### src/rtl/vending_pkg.sv
// Shared types, default price table and coin decoding for the multi-product
// vending controller.
package vending_pkg;

    typedef enum logic [2:0] {
        ST_IDLE    = 3'd0,
        ST_COLLECT = 3'd1,
        ST_CHECK   = 3'd2,
        ST_VEND    = 3'd3,
        ST_REJECT  = 3'd4,
        ST_CHANGE  = 3'd5
    } state_e;

    localparam int COIN_VAL_W       = 8;
    localparam int DEF_NUM_PRODUCTS = 4;
    localparam int DEF_CREDIT_W     = 9;

    // Product 0 sits in the least significant slice.
    localparam logic [DEF_NUM_PRODUCTS*DEF_CREDIT_W-1:0] DEF_PRICES =
        {9'd150, 9'd100, 9'd50, 9'd10};

    function automatic logic [COIN_VAL_W-1:0] coin_value(input logic [1:0] coin_type);
        logic [COIN_VAL_W-1:0] val;
        case (coin_type)
            2'd0:    val = 8'd10;
            2'd1:    val = 8'd20;
            2'd2:    val = 8'd100;
            2'd3:    val = 8'd50;
            default: val = 8'd0;
        endcase
        return val;
    endfunction

endpackage

### src/rtl/vending_if.sv
// Front-panel, coin acceptor, dispense and change-hopper signals of the
// vending controller; slave is the controller side, master the environment.
interface vending_if #(
    parameter int SEL_W    = 2,
    parameter int CREDIT_W = 9,
    parameter int STOCK_W  = 4
);
    logic                sel_valid;
    logic [SEL_W-1:0]    sel_product;
    logic                coin_valid;
    logic [1:0]          coin_type;
    logic                coin_done;
    logic                cancel;
    logic                drop_done;
    logic                restock_valid;
    logic [SEL_W-1:0]    restock_product;
    logic [STOCK_W-1:0]  restock_count;
    logic                motor;
    logic [2:0]          led;
    logic [CREDIT_W-1:0] credit;
    logic                sold_out;
    logic                coin_reject;
    logic                change_valid;
    logic [CREDIT_W-1:0] change_amount;
    logic                change_ack;

    modport slave (
        input  sel_valid, sel_product, coin_valid, coin_type, coin_done, cancel,
               drop_done, restock_valid, restock_product, restock_count, change_ack,
        output motor, led, credit, sold_out, coin_reject, change_valid, change_amount
    );

    modport master (
        output sel_valid, sel_product, coin_valid, coin_type, coin_done, cancel,
               drop_done, restock_valid, restock_product, restock_count, change_ack,
        input  motor, led, credit, sold_out, coin_reject, change_valid, change_amount
    );
endinterface

### src/rtl/vending_credit.sv
// Credit accumulator: decodes coins, refuses any coin that would overflow the
// credit register or arrives outside collection, and applies price/refund updates.
module vending_credit #(
    parameter int CREDIT_W = 9
) (
    input  logic                clk,
    input  logic                reset,
    input  logic                coin_valid,
    input  logic [1:0]          coin_type,
    input  logic                accept_en,
    input  logic                sub_en,
    input  logic [CREDIT_W-1:0] sub_amt,
    input  logic                clear,
    output logic [CREDIT_W-1:0] credit_d,
    output logic [CREDIT_W-1:0] credit_q,
    output logic                coin_reject_q
);
    import vending_pkg::*;

    logic [CREDIT_W:0] sum_s;
    logic              coin_ok_s;
    logic              coin_reject_d;

    // A carry out of the sum means the coin would clip, so it is refused whole.
    always_comb begin
        sum_s         = {1'b0, credit_q} + (CREDIT_W+1)'(coin_value(coin_type));
        coin_ok_s     = coin_valid && accept_en && !sum_s[CREDIT_W];
        coin_reject_d = coin_valid && !coin_ok_s;
        if (clear) begin
            credit_d = '0;
        end else if (sub_en) begin
            credit_d = credit_q - sub_amt;
        end else if (coin_ok_s) begin
            credit_d = sum_s[CREDIT_W-1:0];
        end else begin
            credit_d = credit_q;
        end
    end

    // Credit and reject-pulse registers.
    always_ff @(posedge clk) begin
        if (!reset) begin
            credit_q      <= '0;
            coin_reject_q <= 1'b0;
        end else begin
            credit_q      <= credit_d;
            coin_reject_q <= coin_reject_d;
        end
    end

endmodule

### src/rtl/vending_ctrl.sv
// Multi-product vending controller: selection with stock tracking, coin
// collection with timeout, price check, dispense and handshaked change return.
module vending_ctrl #(
    parameter int NUM_PRODUCTS   = 4,
    parameter int CREDIT_W       = 9,
    parameter logic [NUM_PRODUCTS*CREDIT_W-1:0] PRICES = vending_pkg::DEF_PRICES,
    parameter int STOCK_W        = 4,
    parameter int TIMEOUT_CYCLES = 1000
) (
    input logic      clk,
    input logic      reset,
    vending_if.slave bus
);
    import vending_pkg::*;

    localparam int SEL_W   = $clog2(NUM_PRODUCTS);
    localparam int TIMER_W = $clog2(TIMEOUT_CYCLES + 1);

    state_e              state_q, state_d;
    logic [SEL_W-1:0]    prod_q, prod_d;
    logic [TIMER_W-1:0]  timer_q, timer_d;
    logic [STOCK_W-1:0]  stock_q [NUM_PRODUCTS];
    logic [STOCK_W-1:0]  stock_d [NUM_PRODUCTS];
    logic                motor_q, motor_d;
    logic [2:0]          led_q, led_d;
    logic                sold_out_q, sold_out_d;
    logic                change_valid_q, change_valid_d;
    logic [CREDIT_W-1:0] change_amount_q, change_amount_d;
    logic [CREDIT_W-1:0] credit_q, credit_d, price_s;
    logic                coin_reject_q;
    logic                accept_en_s, sub_en_s, clear_s;

    assign price_s     = PRICES[int'(prod_q)*CREDIT_W +: CREDIT_W];
    assign accept_en_s = (state_q == ST_COLLECT);
    assign sub_en_s    = (state_q == ST_CHECK) && (credit_q >= price_s);
    assign clear_s     = (state_q == ST_CHANGE) && bus.change_ack;

    vending_credit #(.CREDIT_W(CREDIT_W)) u_credit (
        .clk           (clk),
        .reset         (reset),
        .coin_valid    (bus.coin_valid),
        .coin_type     (bus.coin_type),
        .accept_en     (accept_en_s),
        .sub_en        (sub_en_s),
        .sub_amt       (price_s),
        .clear         (clear_s),
        .credit_d      (credit_d),
        .credit_q      (credit_q),
        .coin_reject_q (coin_reject_q)
    );

    // Next-state, stock and output decode; credit_d already holds a same-cycle coin.
    always_comb begin
        state_d    = state_q;
        prod_d     = prod_q;
        timer_d    = timer_q;
        stock_d    = stock_q;
        sold_out_d = 1'b0;
        case (state_q)
            ST_IDLE: begin
                if (bus.restock_valid) begin
                    stock_d[bus.restock_product] = bus.restock_count;
                end else begin
                    stock_d = stock_q;
                end
                if (bus.sel_valid) begin
                    if (stock_q[bus.sel_product] != '0) begin
                        prod_d  = bus.sel_product;
                        timer_d = '0;
                        state_d = ST_COLLECT;
                    end else begin
                        sold_out_d = 1'b1;
                    end
                end else begin
                    state_d = ST_IDLE;
                end
            end
            ST_COLLECT: begin
                if (bus.cancel) begin
                    state_d = (credit_d != '0) ? ST_CHANGE : ST_IDLE;
                end else if (bus.coin_done) begin
                    state_d = ST_CHECK;
                end else if (bus.coin_valid) begin
                    timer_d = '0;
                end else if (timer_q == TIMER_W'(TIMEOUT_CYCLES - 1)) begin
                    state_d = (credit_d != '0) ? ST_CHANGE : ST_IDLE;
                end else begin
                    timer_d = timer_q + TIMER_W'(1);
                end
            end
            ST_CHECK: begin
                if (sub_en_s) begin
                    stock_d[prod_q] = stock_q[prod_q] - STOCK_W'(1);
                    state_d         = ST_VEND;
                end else begin
                    state_d = ST_REJECT;
                end
            end
            ST_REJECT: begin
                timer_d = '0;
                state_d = ST_COLLECT;
            end
            ST_VEND: begin
                if (bus.drop_done) begin
                    state_d = (credit_q != '0) ? ST_CHANGE : ST_IDLE;
                end else begin
                    state_d = ST_VEND;
                end
            end
            ST_CHANGE: begin
                if (bus.change_ack) begin
                    state_d = ST_IDLE;
                end else begin
                    state_d = ST_CHANGE;
                end
            end
            default: begin
                state_d = ST_IDLE;
            end
        endcase
        motor_d         = (state_d == ST_VEND);
        led_d           = state_d;
        change_valid_d  = (state_d == ST_CHANGE);
        change_amount_d = (state_d == ST_CHANGE) ? credit_d : '0;
    end

    // FSM state, stock table and registered outputs.
    always_ff @(posedge clk) begin
        if (!reset) begin
            state_q         <= ST_IDLE;
            prod_q          <= '0;
            timer_q         <= '0;
            motor_q         <= 1'b0;
            led_q           <= 3'd0;
            sold_out_q      <= 1'b0;
            change_valid_q  <= 1'b0;
            change_amount_q <= '0;
            for (int i = 0; i < NUM_PRODUCTS; i++) begin
                stock_q[i] <= {STOCK_W{1'b1}};
            end
        end else begin
            state_q         <= state_d;
            prod_q          <= prod_d;
            timer_q         <= timer_d;
            motor_q         <= motor_d;
            led_q           <= led_d;
            sold_out_q      <= sold_out_d;
            change_valid_q  <= change_valid_d;
            change_amount_q <= change_amount_d;
            for (int i = 0; i < NUM_PRODUCTS; i++) begin
                stock_q[i] <= stock_d[i];
            end
        end
    end

    assign bus.motor         = motor_q;
    assign bus.led           = led_q;
    assign bus.credit        = credit_q;
    assign bus.sold_out      = sold_out_q;
    assign bus.coin_reject   = coin_reject_q;
    assign bus.change_valid  = change_valid_q;
    assign bus.change_amount = change_amount_q;

endmodule

### src/flat_wrapper.sv
// flat-port wrapper written by rule: the top's interface ports become plain ports
module vending_ctrl_flat import vending_pkg::*;
#(
    parameter int NUM_PRODUCTS   = 4,
    parameter int CREDIT_W       = 9,
    parameter logic [NUM_PRODUCTS*CREDIT_W-1:0] PRICES = vending_pkg::DEF_PRICES,
    parameter int STOCK_W        = 4,
    parameter int TIMEOUT_CYCLES = 1000
)
  (clk, reset, bus_sel_valid, bus_sel_product, bus_coin_valid, bus_coin_type, bus_coin_done, bus_cancel, bus_drop_done, bus_restock_valid, bus_restock_product, bus_restock_count, bus_change_ack, bus_motor, bus_led, bus_credit, bus_sold_out, bus_coin_reject, bus_change_valid, bus_change_amount);
  vending_if #(.SEL_W((2)), .CREDIT_W(CREDIT_W), .STOCK_W(STOCK_W)) bus_i ();
  input logic clk;
  input logic reset;
  input wire logic [$bits(bus_i.sel_valid)-1:0] bus_sel_valid;
  input wire logic [$bits(bus_i.sel_product)-1:0] bus_sel_product;
  input wire logic [$bits(bus_i.coin_valid)-1:0] bus_coin_valid;
  input wire logic [$bits(bus_i.coin_type)-1:0] bus_coin_type;
  input wire logic [$bits(bus_i.coin_done)-1:0] bus_coin_done;
  input wire logic [$bits(bus_i.cancel)-1:0] bus_cancel;
  input wire logic [$bits(bus_i.drop_done)-1:0] bus_drop_done;
  input wire logic [$bits(bus_i.restock_valid)-1:0] bus_restock_valid;
  input wire logic [$bits(bus_i.restock_product)-1:0] bus_restock_product;
  input wire logic [$bits(bus_i.restock_count)-1:0] bus_restock_count;
  input wire logic [$bits(bus_i.change_ack)-1:0] bus_change_ack;
  output wire logic [$bits(bus_i.motor)-1:0] bus_motor;
  output wire logic [$bits(bus_i.led)-1:0] bus_led;
  output wire logic [$bits(bus_i.credit)-1:0] bus_credit;
  output wire logic [$bits(bus_i.sold_out)-1:0] bus_sold_out;
  output wire logic [$bits(bus_i.coin_reject)-1:0] bus_coin_reject;
  output wire logic [$bits(bus_i.change_valid)-1:0] bus_change_valid;
  output wire logic [$bits(bus_i.change_amount)-1:0] bus_change_amount;
  assign bus_i.sel_valid = bus_sel_valid;
  assign bus_i.sel_product = bus_sel_product;
  assign bus_i.coin_valid = bus_coin_valid;
  assign bus_i.coin_type = bus_coin_type;
  assign bus_i.coin_done = bus_coin_done;
  assign bus_i.cancel = bus_cancel;
  assign bus_i.drop_done = bus_drop_done;
  assign bus_i.restock_valid = bus_restock_valid;
  assign bus_i.restock_product = bus_restock_product;
  assign bus_i.restock_count = bus_restock_count;
  assign bus_i.change_ack = bus_change_ack;
  assign bus_motor = bus_i.motor;
  assign bus_led = bus_i.led;
  assign bus_credit = bus_i.credit;
  assign bus_sold_out = bus_i.sold_out;
  assign bus_coin_reject = bus_i.coin_reject;
  assign bus_change_valid = bus_i.change_valid;
  assign bus_change_amount = bus_i.change_amount;
  vending_ctrl #(.NUM_PRODUCTS(NUM_PRODUCTS), .CREDIT_W(CREDIT_W), .PRICES(PRICES), .STOCK_W(STOCK_W), .TIMEOUT_CYCLES(TIMEOUT_CYCLES)) u_core (.clk(clk), .reset(reset), .bus(bus_i));
endmodule
### config.mk
export PLATFORM = ihp-sg13g2
export DESIGN_NAME = vending_ctrl_flat
export DESIGN_NICKNAME = d
export VERILOG_FILES = /design/src/rtl/vending_pkg.sv /design/src/rtl/vending_if.sv /design/src/rtl/vending_credit.sv /design/src/rtl/vending_ctrl.sv /design/src/flat_wrapper.sv
export SDC_FILE = /design/constraint.sdc
export NUM_CORES = 1
export LEC_CHECK = 0
export ABC_AREA = 1
export BUFFER_PORTS_ARGS = -buffer_cell sg13g2_buf_2
export CORE_MARGIN = 25
export CORE_UTILIZATION = 50
export CTS_CLUSTER_DIAMETER = 200
export DETAILED_ROUTE_END_ITERATION = 8
export PLACE_DENSITY_LB_ADDON = 0.08
export SYNTH_ARGS = -nofsm -noshare
export SYNTH_HDL_FRONTEND = slang
export SYNTH_SLANG_ARGS = --single-unit
### constraint.sdc
create_clock -name clk -period 2.3 [get_ports clk]
set_input_delay 0.345 -clock clk [delete_from_list [all_inputs] [get_ports clk]]
set_output_delay 0.345 -clock clk [all_outputs]
set_load 0.02 [all_outputs]
==> results of run 1 <==
-- area by class of cell --
class | instances | area [sq um] | area share (%)
tie cells | 53 | 384.7 | 5.437
inverters | 47 | 272.2 | 3.847
flip-flops and latches | 53 | 2600 | 36.75
multi-input cells | 338 | 3117 | 44.06
repair buffers | 61 | 553.4 | 7.823
clock inverters | 3 | 16.33 | 0.2308
clock buffers | 9 | 130.6 | 1.847
-- cells in the mapped netlist --
cell type and count:
dfrbpq_1 53, nand2_1 53, a21oi_1 52, nor2_1 51, inv_1 42, nand3_1 35
nand2_2 24, o21ai_1 24, nor3_1 19, nand2b_1 13, buf_1 12, xnor2_1 10
nor2b_2 9, a22oi_1 8, and2_1 8, nor2b_1 6, xor2_1 6, buf_8 5
and3_1 4, nand4_1 4, nor2_2 4, inv_2 3, nor4_1 3, a21o_1 2
inv_4 2, nand3b_1 2, a21oi_2 1, buf_2 1, tiehi 1
-- sequential cells by signal (all words and copies together), names as in the netlist --
signal                         cells
u_core.bus.change_valid            1
u_core.bus.motor                   1
u_core.u_credit.coin_reject_q      1
u_core.u_credit.credit_q           9
u_core.bus.sold_out                1
u_core.stock_q                    16
u_core.prod_q                      2
u_core.bus.change_amount           9
u_core.timer_q                    10
u_core.state_q                     3
-- routing by layer --
metal	GRT usage, %	share of wire (%)	up-vias	routed length (microns)
Metal4	0.1219	4.1	0	503
Metal5	0	0	-	0
Metal2	18.25	55	1413	6869
Metal3	9.430	40	83	5015
Metal1	-	-	1697	-
-- kinds of logic (layout without fill, tap and decap cells) --
family	Yosys count	count (layout)	synth area share, %
AOI/OAI and AO/OA	87	87	13.17
DFF	53	53	41.88
xor gates and xnor gates	16	16	3.746
buffers and inverters	65	120	7.844
other	1	53	0.1171
and+or+nand+nor	235	235	33.25
-- repair_timing --
action,4_1_cts,5_1_grt
resized for setup,0,4
hold endpoints to repair,0,0
setup buffers,0,4
setup endpoints to repair,0,8
-- power by group through the flow --
stage                     clock network [mW]  logic [mW]  registers, mW
after floorplan                            0       0.310           1.32
after global placement                     0       0.404           1.32
after detailed placement                   0       0.408           1.32
after CTS                              0.373       0.410           1.30
after global routing                   0.409       0.468           1.31
final                                  0.350       0.417           1.30
-- through the flow --
stage | cells | setup slack, ps | hold WS [ps] | instance area (sq um) | util [%]
after global placement | 548 | 94.57 | 275.7 | 6887 | 56.67
after global routing | 564 | 33.69 | 257.4 | 7074 | 58.20
after CTS | 560 | 163.0 | 272.7 | 7034 | 57.87
final | 564 | 261.7 | 289.9 | 7074 | 58.20
after detailed placement | 548 | 54.75 | 292.0 | 6887 | 56.67
after floorplan | 509 | 427.8 | 262.5 | 6577 | -
-- how the worst min path moves through the flow --
| stage | startpoint | to | slack, ps | cells past startpoint |
|---|---|---|---|---|
| 2_1_floorplan | u_core.timer_q[9] | u_core.timer_q[9] | 260 | 1 |
| 3_3_place_gp | u_core.timer_q[1] | u_core.timer_q[1] | 280 | 2 |
| 3_5_place_dp | u_core.timer_q[9] | u_core.timer_q[9] | 290 | 1 |
| 4_1_cts | bus_coin_valid | u_core.u_credit.coin_reject_q | 270 | 2 |
| 5_1_grt | bus_coin_valid | u_core.u_credit.coin_reject_q | 260 | 2 |
| 6_report | bus_coin_valid | u_core.u_credit.coin_reject_q | 290 | 2 |
==> metrics, run 1 <==
outcome finished clean; CTS sink count 53; reg-to-reg setup timing slack 260 ps; all-layer global routing usage 6.688%; Top delay family on crit path simple AND/OR/NAND/NOR gates; Worst Setup EP u_core.bus.change_amount[1]; Die X 161.4 microns; combinational power share 20.1%; max incr delay on CP 240 ps; RD Place Congestion 0.4982; Max Freq 0.4906 GHz; final hold violations 0; Yosys reg bits 53; DR WL/cell 21.96 microns; die area 0.02604 sq mm; Startpoint Class flop; Slew HR 88.63%; io pins 44; cells on worst reg2reg path 22; max-slew violations 0; most common cell after layout, fill and taps aside tiehi; hold buffer count at cts 0; Synth cell types 29; Final ANT Viol Nets 0; CP Depth 22; Initial DRC Count 263; vias per cell 5.661; r2r startpoint u_core.prod_q[1]; Starting Density 51.01%; CP Launch Point u_core.prod_q[1]; final-report setup violation count 0; Die Y 161.4 microns; max-fanout violation count 0; IO Port Bufs 43; switching share of power 23.82%; Internal Pwr Total 1.577 mW; fin crit period 2038 ps; Critical Path RT 2420 ps; Cells after Synth 457; post-synth design cell area 0.006200 sq mm; maximum number of pins on one net before global-route repair 9; Skew-Pair Late Insertion Delay 240 ps; number of CTS-inserted buffers 9; row count 29; Slowest cell on crit path dfrbpq_2; top cells by area, synth dfrbpq_1 42%, a21oi_1 7.6%, nand2_1 6.2%; Reg-to-Reg End u_core.bus.change_amount[1]; area of the core 0.01215 sq mm; Worst Hold Class input pin to flop; drt first pass iters 4; RSZ-0062 raised after global routing no; Ys Warns 1; clk root buf buf_4; cell mode on critical path nand2_2; initial antenna violation count 0; clock power share 16.9%; first-pass GRT wire length 19.81 mm; Fillers 736; TNS Setup 0 ps; Psw 0.4932 mW; H-tree lvl count 3; crit path DAT 2160 ps; worst setup path category flop to flop; Final Cycle Share 88.62%; Lkg Pwr 338.0 nW; clock slew at the register clock pins of the worst setup and hold paths 60 ps; Max Cap Viol 0; Worst VDD drop 0.008744 V; CP Capture Type flop; worst path bufs/invs 2; net total in the final layout 582; crit-path cells nand2_2, nand2_2, nand2_2, nand3_1, nand3_1, nand2_2, nand2_2, nand3_1, nand3_1, buf_1, nand2_2, nand3_1, nand3_1, nand3_1, nand2_1, nor2_1, nand2_2, nand2_2, nand2_2, nand2_2, buf_8, nor2b_2; Final Skew 8.282 ps; Power, Total 2.071 mW; Slew @ Worst Pin 285.1 ps; clock tree buffer depth 2; CTS tree built; Critical Path Fanout Max 8; most frequent cells in the layout 53 x tiehi, 52 x nand2_1, 52 x a21oi_1; share of layout cells above drive strength 1 17.91%; DR vias 3193; Detailed Route WL 12.39 mm; cell area power density 292.7 mW/mm^2; Yosys top cell by area dfrbpq_1; diode count 0; Seq/Total Area, Yosys 41.88%; DRC 0; area grow syn2layout 14.11%; tap cell count 0; syn_area_per_cell 13.57 sq um; grt total ovfl 0; DP HPWL 10.10 mm; Yosys top cell area share 41.88%; vias in the first global route 3163; sequential power share 63.0%
Note: power is estimated with default switching activity, not from simulation.
==> run 2, diff against run 1 <==
--- a/config.mk
+++ b/config.mk
@@ -12,6 +12,7 @@
 export CTS_CLUSTER_DIAMETER = 200
 export DETAILED_ROUTE_END_ITERATION = 8
 export PLACE_DENSITY_LB_ADDON = 0.08
+export RECOVER_POWER = 50
 export SYNTH_ARGS = -nofsm -noshare
 export SYNTH_HDL_FRONTEND = slang
 export SYNTH_SLANG_ARGS = --single-unit
==> metrics, run 2 (synthesis gave the netlist of run 1 again) <==
outcome finished clean; Largest regs u_core.stock_q x16, u_core.timer_q x10; vias in the first global route 3163 (unchanged); Max Cap Viol 0 (unchanged); dpl ws 54.75 ps (unchanged); Metal4 Wirelength 546 microns (+8.5%); post-layout instance count excluding filler cells 564 (unchanged); Biggest register u_core.stock_q; reg-to-reg setup timing slack 260 ps (about the same); CP Launch Point u_core.prod_q[1]; Max Freq 0.4896 GHz (-0.20%); routed wl Metal3 4.980 mm (-0.70%); clk root buf buf_4; clock slew at the register clock pins of the worst setup and hold paths 60 ps (about the same); Initial DRC Count 281 (+6.8%); Critical Path RT 2420 ps (about the same); Metal2 wire length 6.822 mm (-0.68%); Worst Hold Class input pin to flop; crit-path cells nand2_2, nand2_2, nand2_2, nand3_1, nand3_1, nand2_2, nand2_2, nand3_1, nand3_1, buf_1, nand2_2, nand2_2, nor2b_1, nor2_1, nor2_1, nand2_1, nor2_2, nand2_2, nand2_2, nand2_2, nand2_2, buf_8, nor2b_2; Starting Density 51.01% (unchanged); max-slew violations 0 (unchanged); row count 29 (unchanged); RD Place Congestion 0.4982 (unchanged); CP Depth 23 (+4.5%); DR WL/cell 21.90 microns (-0.31%); Slew HR 88.64% (about the same); Hold EP u_core.u_credit.coin_reject_q; clock power share 17.1% (+0.2 points); HP Start bus_coin_valid; Die X 161.4 microns (unchanged); switching share of power 23.94% (+0.12 points); Slew @ Worst Pin 284.9 ps (-0.1450 ps); all-layer global routing usage 6.688% (unchanged); H-tree lvl count 3 (unchanged); tap cell count 0 (unchanged); Reg-to-Reg End u_core.bus.change_amount[1]; max-fanout violation count 0 (unchanged); TNS Setup 0 ps (unchanged); RSZ-0062 raised after global routing no; Die Y 161.4 microns (unchanged); Core Util, Final 57.80% (-0.40 points); crit path DAT 2160 ps (about the same); number of CTS-inserted buffers 9 (unchanged); Final Instance Area 0.007025 sq mm (-0.69%); combinational power share 20.0% (about the same); DR vias 3177 (-0.50%); final-report setup violation count 0 (unchanged); worst path bufs/invs 2 (unchanged); first-pass GRT wire length 19.81 mm (unchanged); io pins 44 (unchanged); IO Port Bufs 43 (unchanged); fin crit period 2042 ps (+4.078 ps); worst setup path category flop to flop; area of the core 0.01215 sq mm (unchanged); Top delay family on crit path simple AND/OR/NAND/NOR gates; CTS sink count 53 (unchanged); share of layout cells above drive strength 1 13.30% (-4.6 points); Psw 0.4953 mW (+0.43%); die area 0.02604 sq mm (unchanged); DP HPWL 10.10 mm (unchanged); Final ANT Viol Nets 0 (unchanged); Skew-Pair Late Insertion Delay 240 ps (about the same); cell mode on critical path nand2_2; Lkg Pwr 337.4 nW (-0.19%); CP Capture Type flop; clock tree buffer depth 2 (unchanged); Detailed Route WL 12.35 mm (-0.31%); area grow syn2layout 13.32%; Startpoint Class flop; Final Skew 9.763 ps (+1.481 ps); drt first pass iters 4 (unchanged); Critical Path Fanout Max 8 (unchanged); DRC 0 (unchanged); Slowest cell on crit path dfrbpq_2; worst setup margin 257.6 ps (-4.078 ps); Worst VDD drop 0.004784 V (-45%); grt total ovfl 0 (unchanged); cells on worst reg2reg path 23 (+4.5%); diode count 0 (unchanged); CTS tree built; Fillers 748 (+1.6%); hold depth 2 (unchanged); most frequent cells in the layout 53 x nand2_1, 53 x tiehi, 52 x a21oi_1; worst hold slack 290.5 ps (+0.6090 ps); DP Area 0.006887 sq mm (unchanged); Largest register FFs 16 (unchanged); net total in the final layout 582 (unchanged); vias per cell 5.633 (-0.50%); Internal Pwr Total 1.573 mW (-0.23%); initial antenna violation count 0 (unchanged); maximum number of pins on one net before global-route repair 9 (unchanged); Cells after DPL 548 (unchanged); r2r startpoint u_core.prod_q[1]; max incr delay on CP 240 ps (about the same); sequential power share 63.0% (about the same); Power, Total 2.069 mW (about the same); Final Cycle Share 88.80% (+0.18 points); final hold violations 0 (unchanged); cell area power density 294.5 mW/mm^2 (+0.62%)
[run 2: changes by cell type in the layout (fill, tap and decap cells not counted)]
cell,before,now
buf_2,43,18
nand2_2,25,24
buf_1,16,41
nand2_1,52,53
[run 2: worst max-delay path by stage]
| stage | endpoint | slack (ps) |
|---|---|---|
| finish | u_core.bus.change_amount[1] | 260 |
| floorplan | u_core.bus.change_amount[8] | 430 |
| global route | u_core.bus.change_amount[2] | 20 |
| CTS | u_core.bus.change_amount[1] | 160 |
| detailed placement | u_core.bus.change_amount[1] | 50 |
| global placement | u_core.bus.change_amount[3] | 90 |
[run 2: layout make-up]
type | count | area (sq um) | area share (%)
Multi-Input combinational cell | 338 | 3114 | 44.32
Sequential cell | 53 | 2600 | 37.01
Timing Repair Buffer | 61 | 508.0 | 7.231
Tie cell | 53 | 384.7 | 5.475
Inverter | 47 | 272.2 | 3.874
Clock buffer | 9 | 130.6 | 1.860
Clock inverter | 3 | 16.33 | 0.2324
[run 2: metal layers]
metal	share of wire (%)	vias up	GRT usage, %
Metal1	-	1698	-
Metal2	55	1393	18.25
Metal3	40	86	9.430
Metal4	4.4	0	0.1219
Metal5	0	-	0
[run 2: timing repair]
action | 4_1_cts | 5_1_grt
resized for setup | 0 | 4
endpoints found under the setup margin | 0 | 8
setup buffers | 0 | 4
hold buffers | 0 | 0
[run 2: power groups by stage]
stage	logic (mW)	clock network [mW]	registers, mW
floorplan	0.310	0	1.32
global placement	0.404	0	1.32
detailed placement	0.408	0	1.32
CTS	0.410	0.373	1.30
global route	0.465	0.409	1.31
finish	0.413	0.353	1.30
==> run 3, diff against run 2 <==
--- a/config.mk
+++ b/config.mk
@@ -11,6 +11,7 @@
 export CORE_UTILIZATION = 50
 export CTS_CLUSTER_DIAMETER = 200
 export DETAILED_ROUTE_END_ITERATION = 8
+export MAX_ROUTING_LAYER = Metal4
 export PLACE_DENSITY_LB_ADDON = 0.08
 export RECOVER_POWER = 50
 export SYNTH_ARGS = -nofsm -noshare
==> metrics, run 3 (synthesis gave the netlist of run 1 again) <==
initial antenna violation count 0 (unchanged); grt total ovfl 0 (unchanged); Final ANT Viol Nets 0 (unchanged); Detailed Route WL 12.43 mm (+0.64%); share of layout cells above drive strength 1 13.30% (unchanged); Die X 161.4 microns (unchanged); maximum number of pins on one net before global-route repair 9 (unchanged); Max Cap Viol 0 (unchanged); net total in the final layout 582 (unchanged); CTS tree built; Slew @ Worst Pin 290.5 ps (+5.594 ps); cell mode on critical path nand2_2; TNS Setup 0 ps (unchanged); Power, Total 2.071 mW (about the same); area of the core 0.01215 sq mm (unchanged); DR vias 3190 (+0.41%); Top delay family on crit path simple AND/OR/NAND/NOR gates; Worst Hold Class input pin to flop; DR WL/cell 22.04 microns (+0.64%); worst path bufs/invs 2 (unchanged); Critical Path RT 2420 ps (about the same); post-layout instance count excluding filler cells 564 (unchanged); area grow syn2layout 13.32% (unchanged); max-fanout violation count 0 (unchanged); max-slew violations 0 (unchanged); max incr delay on CP 240 ps (about the same); cell area power density 294.7 mW/mm^2 (about the same); GR Util Metal2 18.30% (+0.052 points); clock power share 17.1% (about the same); Metal4 Usage GRT 0.1219% (unchanged); diode count 0 (unchanged); Starting Density 51.01% (unchanged); Die Y 161.4 microns (unchanged); Cells after DPL 548 (unchanged); vias per cell 5.656 (+0.41%); final-report setup violation count 0 (unchanged); Final Instance Area 0.007025 sq mm (unchanged); global routing usage on Metal3 9.416% (-0.013 points); RSZ-0062 raised after global routing no; Slew HR 88.41% (-0.22 points); CTS sink count 53 (unchanged); Largest regs u_core.stock_q x16, u_core.timer_q x10; combinational power share 20.0% (about the same); number of CTS-inserted buffers 9 (unchanged); RD Place Congestion 0.6165 (+24%); Lkg Pwr 337.4 nW (unchanged); crit-path cells nand2_2, nand2_2, nand2_2, nand3_1, nand3_1, nand2_2, nand2_2, nand3_1, nand3_1, buf_1, nand2_2, nand3_1, nand3_1, nand3_1, nand2_1, nor2_1, nand2_2, nand2_2, nand2_2, nand2_2, buf_8, nor2b_2; Initial DRC Count 267 (-5.0%); sequential power share 63.0% (about the same); IO Port Bufs 43 (unchanged); io pins 44 (unchanged); final hold violations 0 (unchanged); Final Skew 7.687 ps (-2.076 ps); row count 29 (unchanged); clock tree buffer depth 2 (unchanged); Worst VDD drop 0.004803 V (+0.40%); tap cell count 0 (unchanged); vias in the first global route 3166 (+0.095%); Slowest cell on crit path dfrbpq_2; CP Capture Type flop; Biggest register u_core.stock_q; hold buffer count at cts 0 (unchanged); Final Cycle Share 89.01% (+0.21 points); Startpoint Class flop; DRC 0 (unchanged); worst setup path category flop to flop; switching share of power 23.99% (+0.055 points); all-layer global routing usage 9.293% (+2.6 points); clk root buf buf_4; Core Util, Final 57.80% (unchanged); busiest grt layer Metal2; H-tree lvl count 3 (unchanged); Internal Pwr Total 1.573 mW (about the same); crit path DAT 2170 ps (about the same); DP HPWL 10.10 mm (unchanged); Psw 0.4968 mW (+0.30%); die area 0.02604 sq mm (unchanged); clock slew at the register clock pins of the worst setup and hold paths 60 ps (about the same); DP Area 0.006887 sq mm (unchanged); first-pass GRT wire length 19.92 mm (+0.55%); outcome finished clean; drt first pass iters 4 (unchanged); most frequent cells in the layout 53 x nand2_1, 53 x tiehi, 52 x a21oi_1; Largest register FFs 16 (unchanged); Skew-Pair Late Insertion Delay 240 ps (about the same); Max Freq 0.4885 GHz (-0.23%); fin crit period 2047 ps (+4.778 ps); Critical Path Fanout Max 8 (unchanged)
-- run 3: cell counts in the layout (fill, tap and decap cells not counted) --
Identical to the previous run, type by type.
-- run 3: power by group through the flow --
stage / registers (mW) / logic (mW) / clock network, mW
after floorplan: 1.32 / 0.310 / 0
after global placement: 1.32 / 0.404 / 0
after global routing: 1.31 / 0.465 / 0.409
final: 1.30 / 0.414 / 0.353
after CTS: 1.30 / 0.410 / 0.373
after detailed placement: 1.32 / 0.408 / 0
-- run 3: repair_timing --
action,in CTS,in global routing
setup buffers,0,4
gates resized for setup,0,4
setup endpoints to repair,0,8
-- run 3: through the flow --
stage / hold slack (ps) / setup slack [ps]
2_1_floorplan: 262.5 / 427.8
3_3_place_gp: 275.7 / 94.57
3_5_place_dp: 292.0 / 54.75
4_1_cts: 272.7 / 163.0
5_1_grt: 256.8 / 20.88
6_report: 292.6 / 252.8
-- run 3: per-layer routing --
| layer | up-vias | share of wire, % | wire length (microns) |
|---|---|---|---|
| Metal5 | - | 0 | 0 |
| Metal3 | 81 | 40 | 5010 |
| Metal4 | 0 | 4.6 | 577 |
| Metal1 | 1694 | - | - |
| Metal2 | 1415 | 55 | 6841 |
-- run 3: layout make-up --
| type | count | area [sq um] |
|---|---|---|
| inverter | 47 | 272.2 |
| sequential | 53 | 2600 |
| fill | 748 | 5129 |
| timing repair buffer | 61 | 508.0 |
| tie | 53 | 384.7 |
| multi-input combinational | 338 | 3114 |
| clock buffer | 9 | 130.6 |
| clock inverter | 3 | 16.33 |
-- run 3: final timing paths --
kind,start,endpoint,slack (ps),cells after the start
worst min register to register,u_core.timer_q[1],u_core.timer_q[1],300,2
worst min-delay path,bus_coin_valid,u_core.u_credit.coin_reject_q,290,2
worst max-delay path,u_core.prod_q[1],u_core.bus.change_amount[1],250,22
worst max register to register,u_core.prod_q[1],u_core.bus.change_amount[1],250,22
